[src/rtl/slice_pack_pkg.sv]
// Library-wide constants and helpers shared by the CASPER primitives.
package slice_pack_pkg;

   localparam string ARCH_BEHAVIORAL = "BEHAVIORAL";
   localparam string ARCH_VIRTEX5    = "VIRTEX5";
   localparam string ARCH_VIRTEX6    = "VIRTEX6";

   function automatic int clog2(input int v);
      int r;
      int p;
      r = 0;
      p = 1;
      while (p < v) begin
         p = p * 2;
         r = r + 1;
      end
      return r;
   endfunction

endpackage

[src/rtl/slice_pack.sv]
// Packs a stream of narrow slices into wide words with valid/ready on both
// sides, early termination via last_in, and output hold under backpressure.
module slice_pack
   import slice_pack_pkg::*;
#(
   parameter string BLOCK_NAME        = "slice_pack",
   parameter int    X                 = 0,
   parameter int    Y                 = 0,
   parameter int    DX                = 0,
   parameter int    DY                = 0,
   parameter string ARCHITECTURE      = "BEHAVIORAL",
   parameter int    INPUT_DATA_WIDTH  = 8,
   parameter int    NUM_SLICES        = 4,
   parameter int    FILL_FROM_MSB     = 1,
   localparam int   OUTPUT_DATA_WIDTH = INPUT_DATA_WIDTH * NUM_SLICES,
   localparam int   CNT_W             = clog2(NUM_SLICES + 1)
) (
   input  logic                         clk,
   input  logic                         rst,
   input  logic [INPUT_DATA_WIDTH-1:0]  data_in,
   input  logic                         valid_in,
   input  logic                         last_in,
   output logic                         ready_out,
   output logic [OUTPUT_DATA_WIDTH-1:0] data_out,
   output logic [CNT_W-1:0]             count_out,
   output logic                         valid_out,
   input  logic                         ready_in
);

   localparam int IW = INPUT_DATA_WIDTH;
   localparam int OW = OUTPUT_DATA_WIDTH;

   if (ARCHITECTURE == ARCH_BEHAVIORAL) begin : g_beh

      logic [OW-1:0]    acc_q, acc_d;
      logic [OW-1:0]    data_q, data_d;
      logic [OW-1:0]    ins;
      logic [CNT_W-1:0] cnt_q, cnt_d;
      logic [CNT_W-1:0] count_q, count_d;
      logic             valid_q, valid_d;
      logic             accept, complete, xfer;

      assign ready_out = !valid_q || ready_in;
      assign accept    = valid_in && ready_out;
      assign xfer      = valid_q && ready_in;
      assign complete  = accept &&
                         (last_in || cnt_q == CNT_W'(NUM_SLICES - 1));

      // Current slice placed in its lane; all other lanes zero.
      always_comb begin
         ins = '0;
         for (int s = 0; s < NUM_SLICES; s++) begin
            if (cnt_q == CNT_W'(s)) begin
               if (FILL_FROM_MSB != 0)
                  ins[OW-(s+1)*IW +: IW] = data_in;
               else
                  ins[s*IW +: IW] = data_in;
            end
         end
      end

      always_comb begin
         acc_d   = acc_q;
         cnt_d   = cnt_q;
         data_d  = data_q;
         count_d = count_q;
         valid_d = valid_q;
         if (complete) begin
            data_d  = acc_q | ins;
            count_d = cnt_q + 1'b1;
            valid_d = 1'b1;
            acc_d   = '0;
            cnt_d   = '0;
         end else begin
            if (accept) begin
               acc_d = acc_q | ins;
               cnt_d = cnt_q + 1'b1;
            end
            if (xfer)
               valid_d = 1'b0;
         end
      end

      always_ff @(posedge clk or posedge rst) begin
         if (rst) begin
            acc_q   <= '0;
            cnt_q   <= '0;
            data_q  <= '0;
            count_q <= '0;
            valid_q <= 1'b0;
         end else begin
            acc_q   <= acc_d;
            cnt_q   <= cnt_d;
            data_q  <= data_d;
            count_q <= count_d;
            valid_q <= valid_d;
         end
      end

      assign data_out  = data_q;
      assign count_out = count_q;
      assign valid_out = valid_q;

   end else begin : g_unsupported
      $error("slice_pack: unsupported ARCHITECTURE %s", ARCHITECTURE);
   end

endmodule

[config.mk]
export PLATFORM = ihp-sg13g2
export DESIGN_NAME = slice_pack
export DESIGN_NICKNAME = d
export VERILOG_FILES = /design/src/rtl/slice_pack_pkg.sv /design/src/rtl/slice_pack.sv
export SDC_FILE = /design/constraint.sdc
export NUM_CORES = 1
export LEC_CHECK = 0
export BUFFER_PORTS_ARGS = -buffer_cell sg13g2_buf_1
export CORE_UTILIZATION = 61
export CTS_BUF_LIST = sg13g2_buf_8
export CTS_CLUSTER_DIAMETER = 120
export CTS_CLUSTER_SIZE = 4
export DETAILED_ROUTE_END_ITERATION = 12
export PLACE_DENSITY = 0.95
export SLEW_MARGIN = 20
export SYNTH_ARGS = -nofsm -noshare
export SYNTH_HDL_FRONTEND = slang
export SYNTH_SLANG_ARGS = --single-unit
[constraint.sdc]
create_clock -name clk -period 3.25 [get_ports clk]
set_input_delay 0.4875 -clock clk [delete_from_list [all_inputs] [get_ports clk]]
set_output_delay 0.4875 -clock clk [all_outputs]
set_load 0.02 [all_outputs]
After elaboration in Yosys (flattened, before gate mapping). Index checks and enable logic that the tools add are counted.

Bits in registers: 71. Input bits: 13. Output and inout port bits: 37. Logic and storage cells: 29.

Add/subtract/negate cells: 1. Equality and inequality tests: 3. Muxes and demuxes: 10. Bitwise operators: 1. Reductions and logical operators: 9.

Operator list (count): $mux 32 (2); $mux 8 (4); $or 32x32->32 (1); $eq 3x2->1 const B (2); $mux 3 (2); $reduce_bool 2->1 (2); $add 3x1->3 const B (1); $eq 3x1->1 const B (1); $logic_and 1x1->1 (3); $logic_not 3->1 (1); $logic_or 1x1->1 (2); $mux 1 (2); $logic_not 1->1 (1).

Longest topological paths before layout. Gate-level depths: netlist (run 1).

Word-level depth: 5. Depth in mapped cells: 8. Mapped depth without buffers: 4.

Worst setup path after synthesis (run 1). No wires, ideal clock.

Path type: input-to-output. From: in ready_in. To: out ready_out. Arrival: 0.804 ns. Required time: 2.762 ns. Path slack: 1.958 ns. Cell stages on the path: 2. Buffers on the path: 0. Cells stage by stage: nor2b_1 inv_1.

Word-level cells in the longest chain between the ends: 1.

RTL lines: start: declaration (line slice_pack.sv:27) `input logic ready_in`; $logic_or 1x1->1 (line slice_pack.sv:43) `assign ready_out = !valid_q || ready_in;`; end: declaration (line slice_pack.sv:23) `output logic ready_out,`.

Every way passes these cells.

Final worst setup path (run 1).
From: reg g_beh.cnt_q[2]. To: reg g_beh.data_q[15] (netlist: data_out[15]).

Word-level cells in the longest chain between the ends: 3.

RTL lines: start: declaration (line slice_pack.sv:38) `logic [CNT_W-1:0] cnt_q, cnt_d;`; start signal: assignment (line slice_pack.sv:93) `cnt_q <= cnt_d;`; $eq 3x2->1 (on tied branches) (line slice_pack.sv:53, slice_pack.sv:47); $mux 8 / $logic_or 1x1->1 (equally long branches) (line slice_pack.sv:53, slice_pack.sv:47); $or 32x32->32 / $logic_and 1x1->1 (equally long branches) (line slice_pack.sv:69, slice_pack.sv:46); end signal: assignment (line slice_pack.sv:94) `data_q <= data_d;`; end: declaration (line slice_pack.sv:36) `logic [OW-1:0] data_q, data_d;`.

Parallel ways exist; a longest one is shown, timed or not. A chain may end at the register's enable or synchronous reset.

==> load_flow_metrics.sql, run 1 <==
INSERT INTO impl_metrics (metric_group, metric, value, unit) VALUES
('global_routing', 'first_global_vias', '2439', ''),
('global_routing', 'grt.total_usage', '8.68', '%'),
('floorplan', 'initial_utilization', '63.7', '%'),
('critical_path', 'critPathMaxFanout', '8', ''),
('finish', 'final_core_utilization', '73.1', '%'),
('power_and_ir_drop', 'power.static_leakage', '185', 'nW'),
('sta', 'worst_slew_margin_rel', '82.8', '%'),
('yosys', 'synthTopCellsByCount', '84 x sg13g2_a21oi_1, 71 x sg13g2_dfrbpq_1, 70 x sg13g2_nor2_1', ''),
('sta', 'min_period_over_period', '54.5', '%'),
('yosys', 'yosysSeqAreaShare', '64.3', '%'),
('yosys', 'synth.top_cells.by_area', 'sg13g2_dfrbpq_1 64%, sg13g2_a21oi_1 14%, sg13g2_nor2_1 9.4%', ''),
('yosys', 'yosys.area.top_type', 'sg13g2_dfrbpq_1', ''),
('global_routing', 'largest_net_degree_at_the_start_of_global_routing', '17', ''),
('clock_tree', 'clk_pin_slew', '0.03', 'ns'),
('power_and_ir_drop', 'irDropWorstVdd', '1.65', 'mV'),
('finish', 'layoutNonFillerInstCount', '374', ''),
('yosys', 'ys_ff_latch', '71', ''),
('power_and_ir_drop', 'p_seq_share', '60.1', '%'),
('route', 'first_pass_iters', '5', ''),
('yosys', 'synth_most_common_cell', 'sg13g2_a21oi_1', ''),
('yosys', 'ys.flop_type', 'sg13g2_dfrbpq_1', ''),
('yosys', 'yosys_warnings', '1', ''),
('clock_tree', 'htree_depth', '4', ''),
('sta', 'setup_viol_count_final', '0', ''),
('clock_tree', 'clk_latency', '0.22', 'ns'),
('sta', 'clock.fmax', '0.565', 'GHz'),
('route', 'drtAntennaViolNets', '0', ''),
('global_routing', 'grt_util_metal4', '0.144', '%'),
('route', 'vias_per_cell', '6.27', ''),
('critical_path', 'crit_buf_inv', '4', ''),
('clock_tree', 'clk_path_buf_depth', '2', ''),
('clock_tree', 'cts_tree', 'done', ''),
('run_status', 'violations', 'fanout limit', ''),
('floorplan', 'ios', '50', ''),
('clock_tree', 'holdBufCountCts', '0', ''),
('job', 'maximum_capacitance_violations', '0', ''),
('route', 'route.detailed.drc', '0', ''),
('power_and_ir_drop', 'power.share.clock', '25.5', '%'),
('yosys', 'post_synth.cell_area_avg', '18.9', 'um2'),
('yosys', 'syn-instance-count', '286', ''),
('place', 'placed_instances', '348', ''),
('sta', 'final_max_slew_viol_count', '0', ''),
('sta', 'final_critical_delay_including_setup_and_external_delays', '1.77', 'ns'),
('power_and_ir_drop', 'switching_share', '21.9', '%'),
('route', 'via_count', '2346', ''),
('clock_tree', 'ctsRootBufferMaster', 'sg13g2_buf_8', ''),
('critical_path', 'worst_setup_path_end_kind', 'flop', ''),
('sta', 'pins_over_their_fanout_limit', '1', ''),
('floorplan', 'fp.coreArea', '8490', 'um2'),
('sta', 'worst_margin_pin_slew', '0.432', 'ns'),
('global_routing', 'gr-total-overflow', '0', ''),
('clock_tree', 'cts-resized-gates', '0', ''),
('finish', 'final_nets', '380', ''),
('sta', 'report.final.hold_viol_count', '0', ''),
('finish', 'antenna_cells_inserted', '0', ''),
('worst_hold_path', 'min-delay-path-class', 'flop to flop', ''),
('power_and_ir_drop', 'finalPower', '2.45', 'mW'),
('floorplan', 'die_width', '129', 'um'),
('finish', 'area_growth_syn_to_layout', '14.6', '%'),
('critical_path', 'crit_path_top_delay_cell', 'sg13g2_dfrbpq_1', ''),
('global_routing', 'antenna_violations_before_repair', '0', ''),
('sta', 'fin_worst_skew', '0.00436', 'ns'),
('route', 'total_length_of_routed_wires', '9850', 'um'),
('yosys', 'synth_fp_nets', '299', ''),
('critical_path', 'critical_path_class', 'flop to flop', ''),
('power_and_ir_drop', 'cellPowerDensity', '396', 'nW/um2'),
('floorplan', 'die-height', '129', 'um'),
('floorplan', 'floorplan.rows', '24', ''),
('clock_tree', 'cts.sinks', '71', ''),
('place', 'globalplace.congestion', '0.480', ''),
('run_status', 'run_status', 'complete, but fails checks', '');
[cells in the final DEF, fill, tap and decap left out, types with 9 or more instances in the layout]
cell,count
sg13g2_a21oi_1,84
sg13g2_buf_1,78
sg13g2_buf_8,17
sg13g2_dfrbpq_1,71
sg13g2_inv_1,17
sg13g2_nor2_1,70
sg13g2_nor2b_1,9
sg13g2_o21ai_1,12
[cell families after synthesis]
group,after synthesis,share of synthesized area [%]
simple gates,91,13.6
flops,71,64.3
compound gates,97,16.4
xor+xnor,2,0.536
mux,1,0.335
buf+inv,24,4.93
[power groups by stage]
| stage | Clock, mW | Sequential, mW | Combinational (mW) |
|---|---|---|---|
| floorplan | 0 | 1.54 | 0.170 |
| global placement | 0 | 1.48 | 0.342 |
| detailed placement | 0 | 1.48 | 0.354 |
| CTS | 0.632 | 1.48 | 0.358 |
| global route | 0.663 | 1.49 | 0.396 |
| finish | 0.626 | 1.47 | 0.354 |
[flip-flops by register name, indices dropped and copies added, names as in the netlist]
| signal | cells |
|---|---|
| data_out | 32 |
| valid_out | 1 |
| g_beh.acc_q | 32 |
| count_out | 3 |
| g_beh.cnt_q | 3 |
[layer usage]
metal	wire, um	share of wire [%]
Metal3	4510	46
Metal4	368	3.7
Metal5	0	0
Metal2	4970	50
[final timing paths]
path / startpoint / endpoint / slack, ns / depth (start not counted)
setup / recovery: g_beh.cnt_q[2] / data_out[15] / 1.48 / 8
hold / removal: g_beh.acc_q[7] / g_beh.acc_q[7] / 0.28 / 1
setup reg to reg: g_beh.cnt_q[2] / data_out[15] / 1.48 / 8
hold reg to reg: g_beh.acc_q[7] / g_beh.acc_q[7] / 0.28 / 1
max in group asynchronous: rst / g_beh.acc_q[24] / 1.96 / 5
min in group asynchronous: rst / data_out[3] / 0.55 / 2
[metrics by stage]
stage / instance area [um2] / setup slack [ns] / hold slack (ns)
global placement: 5760 / 1.56 / 0.266
floorplan: 5410 / 1.32 / 0.258
CTS: 6210 / 1.51 / 0.278
global route: 6210 / 1.38 / 0.280
finish: 6210 / 1.48 / 0.277
detailed placement: 5760 / 1.41 / 0.268
[layout make-up]
class / instances / area, um2
Inverter: 8 / 43.5
Clock buffer: 17 / 401
Clock inverter: 9 / 49.0
Multi-Input combinational cell: 191 / 1670
Timing Repair Buffer: 78 / 566
Fill cell: 346 / 2290
Sequential cell: 71 / 3480
Note: power is estimated with default switching activity, not from simulation.
==> run 2, diff against run 1 <==
Settings changed: CORE_UTILIZATION 61 to 57, PLACE_DENSITY 0.95 to 0.92.
Clock period 3.25 ns to 1.8 ns, I/O delays scaled along.
==> run 2 against run 1 <==
The run still ends with fanout limit unresolved. Cell area grew 1.1%. Flip-flop and latch count unchanged. Critical path depth fell by 2. Die area grew 5.1%. Global-route usage decreased by 0.18 points. Clock power up 79%. Final cell count increased by 1.6%. Fmax is 11% higher. Sequential power rose by 81%. Setup slack worse by 1.3 ns. Clock skew decreased by 0.00085 ns. Via count increased by 3.1%.
==> load_flow_metrics.sql, run 2 (synthesized netlist as in run 1, its figures left out) <==
INSERT INTO impl_metrics (metric_group, metric, value, unit) VALUES
('clock_tree', 'clk_path_buf_depth', '2', ''),
('critical_path', 'critical_path.reg2reg.endpoint', 'data_out[14]', ''),
('critical_path', 'timing.critical_path.required', '1.90', 'ns'),
('sta', 'pins_over_their_fanout_limit', '1', ''),
('route', 'wirelength_metal2', '5450', 'um'),
('clock_tree', 'cts_buffers', '17', ''),
('critical_path', 'worstSetupStartpoint', 'g_beh.cnt_q[2]', ''),
('sta', 'fin_worst_skew', '0.00352', 'ns'),
('finish', 'final_nets', '386', ''),
('finish', 'final_cell_mix', '84 x sg13g2_a21oi_1, 79 x sg13g2_buf_1, 71 x sg13g2_dfrbpq_1', ''),
('finish', 'area_growth_syn_to_layout', '15.9', '%'),
('clock_tree', 'postCtsSetupBuffers', '0', ''),
('critical_path', 'ff2ff_path_depth', '6', ''),
('run_status', 'run_status', 'complete, but fails checks', ''),
('sta', 'report.final.hold_viol_count', '0', ''),
('sta', 'worst_slew_margin_rel', '79.4', '%'),
('critical_path', 'worstReg2RegStart', 'g_beh.cnt_q[2]', ''),
('floorplan', 'fp.coreArea', '9160', 'um2'),
('power_and_ir_drop', 'irDropWorstVdd', '4.87', 'mV'),
('sta', 'clock.fmax', '0.626', 'GHz'),
('finish', 'design_area', '6270', 'um2'),
('finish', 'drive_above_1_share', '6.58', '%'),
('clock_tree', 'ctsRootBufferMaster', 'sg13g2_buf_8', ''),
('clock_tree', 'cts-resized-gates', '0', ''),
('route', 'dr.first_iter.drc_count', '148', ''),
('route', 'via_count', '2418', ''),
('global_routing', 'global_route_wire_length_before_repair', '16200', 'um'),
('route', 'first_pass_iters', '4', ''),
('sta', 'post-route-worst-setup-slack', '0.203', 'ns'),
('sta', 'final_critical_delay_including_setup_and_external_delays', '1.60', 'ns'),
('global_routing', 'antenna_violations_before_repair', '0', ''),
('finish', 'antenna_cells_inserted', '0', ''),
('clock_tree', 'clk_pin_slew', '0.03', 'ns'),
('place', 'post_place_cell_area', '5820', 'um2'),
('sta', 'grt_setup_unrepaired', 'false', ''),
('run_status', 'violations', 'fanout limit', ''),
('route', 'dr_wl_metal4', '650', 'um'),
('floorplan', 'design.die.area', '17500', 'um2'),
('sta', 'final_max_slew_viol_count', '0', ''),
('route', 'route.detailed.drc', '0', ''),
('sta', 'setup-tns-final', '0', 'ns'),
('sta', 'worst_margin_pin_slew', '0.516', 'ns'),
('sta', 'setup_viol_count_final', '0', ''),
('floorplan', 'tap-cell-count', '0', ''),
('global_routing', 'largest_net_degree_at_the_start_of_global_routing', '17', ''),
('route', 'dr_wl_metal3', '4050', 'um'),
('route', 'drtAntennaViolNets', '0', ''),
('clock_tree', 'htree_depth', '4', ''),
('floorplan', 'floorplan.rows', '25', ''),
('finish', 'num-fill-cells', '424', ''),
('place', 'place.detailed.hpwl', '7460', 'um'),
('floorplan', 'die_width', '132', 'um'),
('finish', 'layout_commonest_cell', 'sg13g2_a21oi_1', ''),
('worst_hold_path', 'min-delay-path-class', 'flop to flop', ''),
('clock_tree', 'holdBufCountCts', '0', ''),
('place', 'globalplace.congestion', '0.488', ''),
('power_and_ir_drop', 'cellPowerDensity', '707', 'nW/um2'),
('critical_path', 'critPathMaxFanout', '8', ''),
('clock_tree', 'clk_latency', '0.22', 'ns'),
('critical_path', 'worstSetupEndpoint', 'data_out[14]', ''),
('critical_path', 'crit_path_launch_type', 'flop', ''),
('critical_path', 'critical_path_class', 'flop to flop', ''),
('floorplan', 'die-height', '132', 'um'),
('power_and_ir_drop', 'power.static_leakage', '221', 'nW'),
('global_routing', 'gr-total-overflow', '0', ''),
('route', 'vias_per_cell', '6.36', ''),
('sta', 'min_period_over_period', '88.7', '%'),
('route', 'dr.max_layer_used', 'Metal4', ''),
('global_routing', 'first_global_vias', '2474', ''),
('clock_tree', 'cts_tree', 'done', ''),
('floorplan', 'initial_utilization', '59.1', '%'),
('route', 'total_length_of_routed_wires', '10200', 'um'),
('floorplan', 'ios', '50', ''),
('place', 'pre_cts_ws', '0.274', 'ns'),
('critical_path', 'worstPathArrival', '1.69', 'ns'),
('job', 'maximum_capacitance_violations', '0', ''),
('critical_path', 'setup.reg_to_reg.worst_slack', '0.20', 'ns'),
('clock_tree', 'cts.sinks', '71', ''),
('global_routing', 'grt.total_usage', '8.50', '%'),
('critical_path', 'worst_setup_path_end_kind', 'flop', ''),
('place', 'io_port_bufs', '49', ''),
('route', 'wire_per_inst', '26.7', 'um');
-- run 2: changes by cell type in the layout (fill, tap and decap cells not counted) --
cell | previous run | this run
sg13g2_buf_1 | 78 | 79
sg13g2_buf_2 | 0 | 4
sg13g2_buf_8 | 17 | 18
-- run 2: power breakdown --
group,internal (mW),switching [mW]
combinational,0.211,0.441
sequential,2.56,0.108
clock,0.700,0.420
total,3.47,0.970
-- run 2: stage by stage --
stage	util, %	instances	hold slack [ns]	power (mW)
2_1_floorplan	-	286	0.258	3.09
3_3_place_gp	63.5	354	0.266	3.29
3_5_place_dp	63.5	354	0.269	3.33
4_1_cts	68.5	380	0.277	4.46
5_1_grt	68.5	380	0.289	4.61
6_report	68.5	380	0.275	4.44
-- run 2: critical path, cell delays in order, from the launching register on --
cell and delay (ns):
sg13g2_dfrbpq_1 0.22, sg13g2_nand3b_1 0.23, sg13g2_a221oi_1 0.49, sg13g2_buf_8 0.19
sg13g2_buf_1 0.16, sg13g2_nor2_1 0.09, sg13g2_a21oi_1 0.08
-- run 2: area by class of cell --
cell class / count / area, um2 / area share [%]
clock buffers: 17 / 401 / 6.39
repair buffers: 84 / 633 / 10.1
multi-input cells: 191 / 1670 / 26.6
inverters: 8 / 43.5 / 0.694
flip-flops and latches: 71 / 3480 / 55.5
clock inverters: 9 / 49.0 / 0.781
-- run 2: per-layer routing --
layer	GRT usage, %	vias to the layer above
Metal1	-	1209
Metal2	23.2	1101
Metal3	11.9	108
Metal4	0.484	0
Metal5	0	-
-- run 2: how the worst min path moves through the flow --
| stage | startpoint | endpoint | slack [ns] | cells after the start |
|---|---|---|---|---|
| finish | g_beh.acc_q[3] | g_beh.acc_q[3] | 0.28 | 1 |
| global route | g_beh.acc_q[0] | g_beh.acc_q[0] | 0.29 | 1 |
| CTS | g_beh.acc_q[4] | g_beh.acc_q[4] | 0.28 | 1 |
| detailed placement | g_beh.acc_q[1] | g_beh.acc_q[1] | 0.27 | 1 |
| global placement | g_beh.acc_q[5] | g_beh.acc_q[5] | 0.27 | 1 |
| floorplan | g_beh.acc_q[0] | g_beh.acc_q[0] | 0.26 | 1 |
==> run 3, diff against run 2 <==
Settings changed: CORE_UTILIZATION 57 to 49, PLACE_DENSITY 0.92 to 0.82.
Clock period 1.8 ns to 1.7 ns, I/O delays scaled along.
==> run 3 against run 2 <==
The flow still finishes with violations (fanout limit). Non-clock buffer count up 1. Critical path type unchanged. First-iteration DRC count up 2.7%. Sequential power up 6%. Final cell count up 0.26%.
==> load_flow_metrics.sql, run 3 (synthesized netlist as in run 1, its figures left out) <==
INSERT INTO impl_metrics (metric_group, metric, value, unit) VALUES
('sta', 'hold_slack', '0.273', 'ns'),
('floorplan', 'die-height', '140', 'um'),
('clock_tree', 'cts-resized-gates', '0', ''),
('critical_path', 'timing.critical_path.cells', 'nand3b_1 > a221oi_1 > buf_1 > buf_1 > buf_1 > nor2_1 > a21oi_1', ''),
('floorplan', 'initial_utilization', '50.7', '%'),
('place', 'place.detailed.hpwl', '7180', 'um'),
('critical_path', 'timing.critical_path.required', '1.80', 'ns'),
('route', 'route.detailed.drc', '0', ''),
('critical_path', 'crit_path_launch_type', 'flop', ''),
('power_and_ir_drop', 'power.static_leakage', '311', 'nW'),
('global_routing', 'busiest_layer', 'Metal2', ''),
('critical_path', 'worstPathArrival', '1.54', 'ns'),
('sta', 'setup-tns-final', '0', 'ns'),
('sta', 'worst_slew_margin_rel', '81.9', '%'),
('route', 'dr_wl_metal4', '214', 'um'),
('finish', 'num-fill-cells', '559', ''),
('global_routing', 'grt_util_metal4', '0.0713', '%'),
('critical_path', 'worst_setup_path_end_kind', 'flop', ''),
('route', 'vias_per_cell', '6.03', ''),
('clock_tree', 'cts.sinks', '71', ''),
('place', 'globalplace.congestion', '0.475', ''),
('critical_path', 'critPathMaxStageDelay', '0.23', 'ns'),
('clock_tree', 'cts_tree', 'done', ''),
('clock_tree', 'clk_path_buf_depth', '2', ''),
('floorplan', 'floorplan.rows', '27', ''),
('finish', 'final_cell_mix', '84 x sg13g2_a21oi_1, 84 x sg13g2_buf_1, 71 x sg13g2_dfrbpq_1', ''),
('route', 'via_count', '2297', ''),
('route', 'dr.first_iter.drc_count', '152', ''),
('global_routing', 'grt_util_metal2', '18.8', '%'),
('route', 'wire_per_inst', '25.1', 'um'),
('route', 'dr_wl_metal3', '4040', 'um'),
('critical_path', 'critical_path.reg2reg.endpoint', 'data_out[11]', ''),
('global_routing', 'antenna_violations_before_repair', '0', ''),
('worst_hold_path', 'min-delay-path-class', 'flop to flop', ''),
('sta', 'post-route-worst-setup-slack', '0.257', 'ns'),
('critical_path', 'setup.reg_to_reg.worst_slack', '0.26', 'ns'),
('sta', 'clock.fmax', '0.693', 'GHz'),
('sta', 'min_period_over_period', '84.9', '%'),
('global_routing', 'first_global_vias', '2362', ''),
('finish', 'area_growth_syn_to_layout', '15.7', '%'),
('route', 'first_pass_iters', '4', ''),
('finish', 'design_area', '6260', 'um2'),
('critical_path', 'ff2ff_path_depth', '7', ''),
('clock_tree', 'ctsRootBufferMaster', 'sg13g2_buf_8', ''),
('clock_tree', 'htree_depth', '4', ''),
('worst_hold_path', 'timing.hold.worst_endpoint', 'g_beh.acc_q[7]', ''),
('clock_tree', 'holdBufCountCts', '0', ''),
('floorplan', 'design.die.area', '19600', 'um2'),
('run_status', 'run_status', 'complete, but fails checks', ''),
('power_and_ir_drop', 'finalPower', '4.67', 'mW'),
('finish', 'multi_input_area', '1670', 'um2'),
('sta', 'grt_setup_unrepaired', 'false', ''),
('route', 'total_length_of_routed_wires', '9570', 'um'),
('finish', 'seq_area', '3480', 'um2'),
('critical_path', 'worstReg2RegStart', 'g_beh.cnt_q[2]', ''),
('finish', 'drive_above_1_share', '5.77', '%'),
('worst_hold_path', 'whs_path_depth', '1', ''),
('clock_tree', 'clk_pin_slew', '0.03', 'ns'),
('global_routing', 'grt.total_usage', '7.21', '%'),
('run_status', 'violations', 'fanout limit', ''),
('global_routing', 'global_route_wire_length_before_repair', '15400', 'um'),
('floorplan', 'fp.coreArea', '10700', 'um2'),
('clock_tree', 'postCtsSetupBuffers', '0', ''),
('sta', 'fin_worst_skew', '0.00659', 'ns'),
('finish', 'antenna_cells_inserted', '0', ''),
('floorplan', 'die_width', '140', 'um'),
('critical_path', 'critPathMaxFanout', '8', ''),
('finish', 'final_nets', '387', ''),
('place', 'post_place_cell_area', '5810', 'um2'),
('power_and_ir_drop', 'irDropWorstVdd', '10.4', 'mV'),
('worst_hold_path', 'holdCritStartpoint', 'g_beh.acc_q[7]', ''),
('sta', 'report.final.hold_viol_count', '0', ''),
('place', 'io_port_bufs', '49', ''),
('sta', 'pins_over_their_fanout_limit', '1', ''),
('power_and_ir_drop', 'cellPowerDensity', '746', 'nW/um2'),
('global_routing', 'gr-total-overflow', '0', ''),
('place', 'pre_cts_ws', '0.299', 'ns'),
('global_routing', 'grt_util_metal3', '10.9', '%'),
('clock_tree', 'cts_buffers', '17', ''),
('sta', 'setup_viol_count_final', '0', ''),
('floorplan', 'ios', '50', ''),
('floorplan', 'tap-cell-count', '0', ''),
('critical_path', 'critical_path_class', 'flop to flop', ''),
('sta', 'final_critical_delay_including_setup_and_external_delays', '1.44', 'ns'),
('job', 'maximum_capacitance_violations', '0', ''),
('clock_tree', 'clk_latency', '0.23', 'ns'),
('sta', 'worst_margin_pin_slew', '0.453', 'ns'),
('route', 'wirelength_metal2', '5310', 'um'),
('critical_path', 'timing.critical_path.mode_cell', 'sg13g2_buf_1', ''),
('critical_path', 'crit_path_top_delay_cell', 'sg13g2_dfrbpq_1', ''),
('route', 'drtAntennaViolNets', '0', ''),
('sta', 'final_max_slew_viol_count', '0', ''),
('global_routing', 'largest_net_degree_at_the_start_of_global_routing', '17', '');
-- run 3: through the flow --
| stage | util [%] | instances |
|---|---|---|
| global placement | 54.4 | 355 |
| floorplan | - | 286 |
| CTS | 58.6 | 381 |
| detailed placement | 54.4 | 355 |
| finish | 58.6 | 381 |
| global route | 58.6 | 381 |
-- run 3: power breakdown --
group / switching [mW] / internal, mW
registers: 0.106 / 2.71
logic: 0.457 / 0.219
clock network: 0.442 / 0.742
-- run 3: per-layer routing --
layer | up-vias | share of wire (%)
Metal5 | - | 0.042
Metal3 | 51 | 42
Metal2 | 1034 | 55
Metal4 | 2 | 2.2
Metal1 | 1210 | -
-- run 3: area by class of cell --
class	instances	area share (%)
flip-flops and latches	71	55.6
multi-input cells	191	26.6
repair buffers	85	9.88
clock buffers	17	6.41
clock inverters	9	0.783
inverters	8	0.725
-- run 3: critical path, delay by kind of cell, from the launching register on --
kind                   cells  cell delay, ns
buffers and inverters      3            0.52
AOI/OAI and AO/OA          2            0.29
and+or+nand+nor            2            0.27
DFF                        1            0.23
-- run 3: worst max-delay path by stage --
| stage | endpoint | cells after the start | start | slack, ns |
|---|---|---|---|---|
| after global routing | data_out[11] | 7 | g_beh.cnt_q[2] | 0.10 |
| after CTS | data_out[11] | 7 | g_beh.cnt_q[2] | 0.28 |
| after detailed placement | data_out[9] | 7 | g_beh.cnt_q[2] | 0.30 |
| after global placement | data_out[10] | 7 | g_beh.cnt_q[2] | 0.36 |
| final | data_out[11] | 7 | g_beh.cnt_q[2] | 0.26 |
| after floorplan | count_out[0] | 1 | rst | 0.62 |
